`src/rtl/pipe_ctrl.sv`:
```
// rtl/pipe_ctrl.sv - pipeline hold/redirect controller with JTAG halt/drain and reset stretch
// Merges execute/trap redirects and stalls, and replays redirects the PC register would drop under hold.
module pipe_ctrl #(
  parameter int ADDR_W    = 32,
  parameter int DRAIN_CYC = 3,
  parameter int JRST_CYC  = 4
) (
  input  logic              clk_i,
  input  logic              rst_n_i,
  input  logic              ex_jump_flag_i,
  input  logic [ADDR_W-1:0] ex_jump_addr_i,
  input  logic              ex_hold_i,
  input  logic              bus_hold_i,
  input  logic              int_req_i,
  input  logic [ADDR_W-1:0] int_addr_i,
  output logic              int_ack_o,
  input  logic              jtag_halt_req_i,
  output logic              jtag_halted_o,
  input  logic              jtag_reset_i,
  output logic [2:0]        hold_flag_o,
  output logic              jump_flag_o,
  output logic [ADDR_W-1:0] jump_addr_o,
  output logic              flush_o,
  output logic              jtag_reset_flag_o
);

  localparam int DW = $clog2(DRAIN_CYC + 1);
  localparam int JW = $clog2(JRST_CYC + 1);
  localparam logic [DW-1:0] DRAIN_LAST = DW'(DRAIN_CYC - 1);
  localparam logic [JW-1:0] JRST_LOAD  = JW'(JRST_CYC);

  typedef enum logic [1:0] {RUN, DRAIN, HALTED} state_e;

  state_e              state_q, state_d;
  logic [DW-1:0]       drain_cnt_q, drain_cnt_d;
  logic [JW-1:0]       jrst_cnt_q, jrst_cnt_d;
  logic                pend_v_q, pend_v_d;
  logic [ADDR_W-1:0]   pend_addr_q, pend_addr_d;
  logic                halted_q, halted_d;

  logic                rst_stretch;
  logic [2:0]          hold;
  logic                ack;
  logic                cand_v;
  logic [ADDR_W-1:0]   cand_addr;
  logic                jump;
  logic [ADDR_W-1:0]   jump_addr;
  logic                flush;
  logic                drain_done;

  always_comb begin
    rst_stretch = (jrst_cnt_q != '0);
    drain_done  = (drain_cnt_q == DRAIN_LAST);

    hold = 3'b000;
    if (state_q == HALTED || ex_hold_i || rst_stretch) hold = 3'b111;
    if (bus_hold_i)       hold = hold | 3'b011;
    if (state_q == DRAIN) hold = hold | 3'b001;

    ack = (state_q == RUN) && !pend_v_q && !rst_stretch && int_req_i;

    // A pending redirect makes any execute jump wrong-path; an acked trap owns the cycle.
    cand_v    = 1'b0;
    cand_addr = '0;
    if (!rst_stretch) begin
      if (pend_v_q) begin
        cand_v    = 1'b1;
        cand_addr = pend_addr_q;
      end else if (ack) begin
        cand_v    = 1'b1;
        cand_addr = int_addr_i;
      end else if (ex_jump_flag_i) begin
        cand_v    = 1'b1;
        cand_addr = ex_jump_addr_i;
      end
    end

    jump        = 1'b0;
    jump_addr   = '0;
    flush       = 1'b0;
    pend_v_d    = pend_v_q;
    pend_addr_d = pend_addr_q;
    if (cand_v) begin
      if (hold == 3'b000) begin
        jump      = 1'b1;
        jump_addr = cand_addr;
        flush     = 1'b1;
        pend_v_d  = 1'b0;
      end else if (!pend_v_q) begin
        flush       = 1'b1;
        pend_v_d    = 1'b1;
        pend_addr_d = cand_addr;
      end
    end
    if (jtag_reset_i || rst_stretch) pend_v_d = 1'b0;

    state_d = state_q;
    case (state_q)
      RUN:    if (jtag_halt_req_i) state_d = DRAIN;
      DRAIN: begin
        if (!jtag_halt_req_i) state_d = RUN;
        else if (drain_done && !ex_hold_i && !bus_hold_i) state_d = HALTED;
      end
      HALTED: if (!jtag_halt_req_i) state_d = RUN;
      default: state_d = RUN;
    endcase
    if (jtag_reset_i || rst_stretch) state_d = RUN;

    // Counts DRAIN cycles already completed; saturates once the minimum is met.
    drain_cnt_d = '0;
    if (state_q == DRAIN && state_d == DRAIN)
      drain_cnt_d = drain_done ? drain_cnt_q : drain_cnt_q + DW'(1);

    jrst_cnt_d = jrst_cnt_q;
    if (jtag_reset_i)     jrst_cnt_d = JRST_LOAD;
    else if (rst_stretch) jrst_cnt_d = jrst_cnt_q - JW'(1);

    halted_d = (state_d == HALTED);
  end

  always_ff @(posedge clk_i or negedge rst_n_i) begin
    if (!rst_n_i) begin
      state_q     <= RUN;
      drain_cnt_q <= '0;
      jrst_cnt_q  <= '0;
      pend_v_q    <= 1'b0;
      pend_addr_q <= '0;
      halted_q    <= 1'b0;
    end else begin
      state_q     <= state_d;
      drain_cnt_q <= drain_cnt_d;
      jrst_cnt_q  <= jrst_cnt_d;
      pend_v_q    <= pend_v_d;
      pend_addr_q <= pend_addr_d;
      halted_q    <= halted_d;
    end
  end

  // Combinational outputs are forced low while reset is asserted.
  assign hold_flag_o       = rst_n_i ? hold : 3'b000;
  assign jump_flag_o       = rst_n_i & jump;
  assign jump_addr_o       = rst_n_i ? jump_addr : '0;
  assign flush_o           = rst_n_i & flush;
  assign int_ack_o         = rst_n_i & ack;
  assign jtag_halted_o     = halted_q;
  assign jtag_reset_flag_o = rst_stretch;

endmodule

```
`config.mk`:
```
export PLATFORM = asap7
export DESIGN_NAME = pipe_ctrl
export DESIGN_NICKNAME = d
export VERILOG_FILES = /design/src/rtl/pipe_ctrl.sv
export SDC_FILE = /design/constraint.sdc
export NUM_CORES = 1
export LEC_CHECK = 0
export ABC_AREA = 0
export BUFFER_PORTS_ARGS = -buffer_cell BUFx4_ASAP7_75t_R
export CAP_MARGIN = 25
export CELL_PAD_IN_SITES_DETAIL_PLACEMENT = 2
export CELL_PAD_IN_SITES_GLOBAL_PLACEMENT = 2
export CORE_MARGIN = 1.5
export CORE_UTILIZATION = 35
export CORNER = TC
export DETAILED_ROUTE_END_ITERATION = 8
export PLACE_DENSITY_LB_ADDON = 0.1
export SYNTH_ARGS = -nofsm -noshare
export SYNTH_HDL_FRONTEND = slang
export SYNTH_SLANG_ARGS = --single-unit
```
`constraint.sdc`:
```
# times in ps, capacitances in fF
create_clock -name clk_i -period 630 [get_ports clk_i]
set_input_delay 94.5 -clock clk_i [delete_from_list [all_inputs] [get_ports clk_i]]
set_output_delay 94.5 -clock clk_i [all_outputs]
set_load 2 [all_outputs]
```
# After elaboration in Yosys (flattened, before gate mapping)
# Index checks and enable logic that the tools add are counted.
# word_totals
register_bits,41
output_inout_bits,40
word_cells,71
# op_classes
addsub,2
eq_ne,6
n_mux,33
n_bitwise,5
n_reduce_logical,19
# ops
operator,n
two-way mux 32 bit,7
two-way mux 2 bit,8
two-way mux 1 bit,13
two-way mux 3 bit,4
equality test 2 bit (second input constant),3
logical AND 1 bit,6
case mux 2 bit (3 select lines),1
equality test 2 x 1 -> 1 bit (second input constant),2
logical NOT 1 bit,4
nonzero test 2 bit,2
AND 1 bit,3
logical NOT 3 bit,1
logical OR 1 bit,3
AND reduction 3 bit,1
nonzero test 3 bit,1
subtractor 3 x 1 -> 3 bit (second input constant),1
adder 2 x 1 -> 2 bit (second input constant),1
logical NOT 2 bit,1
!= test 2 bit (second input constant),1
inverter 1 bit,2

# Logic depth before layout (Yosys ltp)
# logic_depth
word_depth,10
ltp_mapped,6
depth_no_buf,4

# Worst setup path after synthesis
# OpenSTA, ideal clock, no wires.
# synth_path
path_type,in2out
start,input int_req_i
end,output jump_addr_o[10]
arrival_time_ps,246.3
required_time_ps,535.5
setup_slack_ps,289.2
path_stages,5
path_buffers,1
path_cell_list,AND3x1 > OA31x2 > AND3x4 > BUFx6f > OA211x2
# synth_via
elab_chain_len,7
word_cells_on_any_way,10
classes_between,mux: 9; reduce/logical: 1
# synth_rtl
element,line,rtl
"start, declared",14,"input logic int_req_i,"
logical AND 1 bit *,60,ack = (state_q == RUN) && !pend_v_q && !rst_stretch && int_req_i;
two-way mux 32 bit,69,end else if (ack) begin
two-way mux 32 bit,66,if (pend_v_q) begin
two-way mux 32 bit,65,if (!rst_stretch) begin
two-way mux 32 bit,84,if (hold == 3'b000) begin
two-way mux 32 bit *,83,if (cand_v) begin
two-way mux 32 bit *,142,assign jump_addr_o = rst_n_i ? jump_addr : '0;
"end, declared",22,"output logic [ADDR_W-1:0] jump_addr_o,"
# Every way passes the cells marked *; elsewhere a longest branch is shown, timed or not.

==> flow_metrics.py <==
metrics = {
    "status": {
        "outcome": "completed",
    },
    "final_layout": {
        "layout-area-overhead-vs-synth_pct": 29.5,
        "drive_gt1_share_pct": 47.3,
        "layout_common_cells": "BUFx4, AO21x1, DFFASRHQNx1, TIEHIx1, INVx1",
        "layout.nets": 576,
        "diodes": 0,
        "final_common_cell": "BUFx4",
        "fill_cells": 882,
    },
    "routing": {
        "viasPerCell": 7.07,
        "wl_per_cell_um": 2.42,
        "route.m4.wl_um": 107,
        "dr.pass1.iters": 2,
        "wl_m2_um": 531,
        "drcViolationCount": 0,
        "via_count": 4148,
        "drtAntennaViolNets": 0,
        "drt_iter0_markers": 55,
        "routed_wl_um": 1420,
        "wl_m3_um": 678,
    },
    "sta": {
        "final.setup.worst_slack_ps": 92.6,
        "fmax_mhz": 1860,
        "report.final.slew_viol_count": 0,
        "finalSetupViolations": 0,
        "final.min_clock_period_ps": 537,
        "rsz0062_at_grt": "no",
        "timing.slew.headroom_pct": 51.9,
        "fin_tns_setup_ps": 0,
        "fin_skew_ps": 2.64,
        "period_share_pct": 85.3,
        "hold_viol_final": 0,
        "worst_slew_pin_slew_ps": 154,
    },
    "worst_setup_path": {
        "end_kind": "output port",
        "critPathBufInv": 2,
        "crit_arrival_ps": 443,
        "setup.worst_path.start_class": "flop",
        "cp.required_ps": 536,
        "crit_type": "flop to output port",
        "path_max_fanout": 32,
        "crit_chain": "BUFx3 -> AND4x2 -> NAND2x2 -> AO21x1 -> OA211x2 -> BUFx4",
        "cpMaxStageDelayCell": "DFFASRHQNx1",
        "slowest_delay_ps": 114,
        "cpLargestDelayFamily": "flip-flops",
    },
    "clock_tree": {
        "cts.sinks": 40,
        "cts_tree": "done",
        "clkTransAtPathRegs_ps": 25,
        "clockBufferDepth": 2,
        "cts.htree.levels": 2,
        "cts_buffers": 5,
        "cts_setup_buffers": 0,
        "insertion_delay_ps": 57,
        "holdBufCountCts": 0,
        "cts_resized": 0,
        "cts_root_buffer": "BUFx4",
    },
    "logic_synthesis": {
        "seq_area_frac_synth_pct": 33.1,
        "postSynthCellCount": 380,
        "synth-async-reset-ratio_pct": 100,
        "syn_area_per_cell_um2": 0.121,
        "synth.cell_area_um2": 45.8,
        "ys_types": 27,
        "ys_ff_latch": 40,
        "yosysWarnings": 1,
        "yosys_most_used_dff": "DFFASRHQNx1",
    },
    "place": {
        "place.gp.congestion": 0.530,
        "pre_cts_ws_ps": 160,
        "io_buffers": 111,
        "place_hpwl_um": 1010,
    },
    "power": {
        "power_leakage_nw": 52.4,
        "p_per_area_nw_per_um2": 5680,
        "vdd_drop_max_v": 0.00135,
    },
    "min_path": {
        "hp-class": "input port to asynchronous set/reset pin",
    },
    "global_routing": {
        "grt_max_degree": 47,
        "grt_pass1_wl_um": 2220,
        "grt_pass1_vias": 4215,
        "grt-ovfl-total": 0,
        "grtUsageTotal_pct": 8.21,
    },
    "floorplan": {
        "ios": 112,
        "dieHeight_um": 14.4,
        "start_util_pct": 36.3,
        "num_rows": 41,
        "die-width_um": 14.4,
        "coreArea_um2": 126,
        "fp.dieArea_um2": 209,
    },
    "job": {
        "max_cap_viol_count": 0,
    },
}
==> cell usage after synthesis, drive strengths merged, types with 2 or more instances <==
master     number  area (um^2)
AND2           36         3.15
AND4           36         3.69
NOR2            3        0.262
OA21           34         3.47
NAND2           3        0.321
AO21           97         8.49
AND3            8        0.933
BUF            40         3.44
INV            39         1.74
OA211          34         3.97
DFFASRHQN      40         15.2
OR4             2        0.204
==> worst reg2reg max path, delay by kind of cell, from the launching register on <==
kind	cells	stage delay, ps
and+or+nand+nor	2	146
buffers and inverters	2	106
AOI/OAI and AO/OA	2	104
DFF	1	75
==> per-layer routing <==
metal	vias to the layer above	global-route usage [%]	share of wire [%]
M1	1556	-	-
M2	2300	16.2	37
M3	208	16.9	48
M4	84	2.97	7.5
M5	0	4.19	7.4
M6	0	0	0
M7	-	0	0
==> power by group <==
part	total [mW]	switching, mW	internal [mW]
registers	0.129	0.0105	0.119
clock network	0.0521	0.0265	0.0256
logic	0.156	0.0693	0.0865
total	0.337	0.106	0.231
==> cells by family (layout without fill, tap and decap cells) <==
family / after synthesis / count (layout) / share of synthesized area (%)
other cells: 1 / 40 / 0.0955
compound gates: 167 / 167 / 35.5
buf+inv: 79 / 165 / 11.3
xor+xnor: 2 / 2 / 0.732
simple gates: 91 / 91 / 19.3
flops: 40 / 40 / 33.1
==> sequential cells by signal, indices dropped and copies added, names as in the netlist <==
register,flops
drain_cnt_q,2
jrst_cnt_q,3
jtag_halted_o,1
pend_addr_q,32
pend_v_q,1
state_q,1
==> path summary, 6_finish.rpt <==
check	start	endpoint	slack, ps	cells past startpoint
min reg2reg	drain_cnt_q[0]	drain_cnt_q[0]	75	1
max	jtag_halted_o	jump_addr_o[12]	93	6
min	rst_n_i	pend_addr_q[26]	49	1
min in group clk_i	jtag_reset_i	jrst_cnt_q[1]	52	2
max in group asynchronous	rst_n_i	jrst_cnt_q[2]	545	1
max reg2reg	jrst_cnt_q[0]	pend_addr_q[27]	183	6
==> per-stage QoR <==
stage                     instance area (um^2)  utilization (%)  instances  hold WS, ps  power (mW)
after global routing                      59.4             47.1        587         49.2       0.350
after CTS                                 59.4             47.1        587         50.5       0.339
after floorplan                           47.5                -        419         70.0       0.260
after detailed placement                  58.4             46.3        579         73.9       0.287
final                                     59.4             47.1        587         48.6       0.337
after global placement                    58.4             46.3        579         74.0       0.283
==> cell type report <==
cell class              count  area (um^2)  area share, %
multi-input cells         260         25.4           42.9
flip-flops and latches     40         15.2           25.5
repair buffers            118         11.9           20.1
well taps                  82         2.39           4.03
tie cells                  40         1.75           2.95
inverters                  39         1.74           2.92
clock buffers               7        0.860           1.45
clock inverters             1       0.0729          0.123
Note: power is estimated with default switching activity, not from simulation.
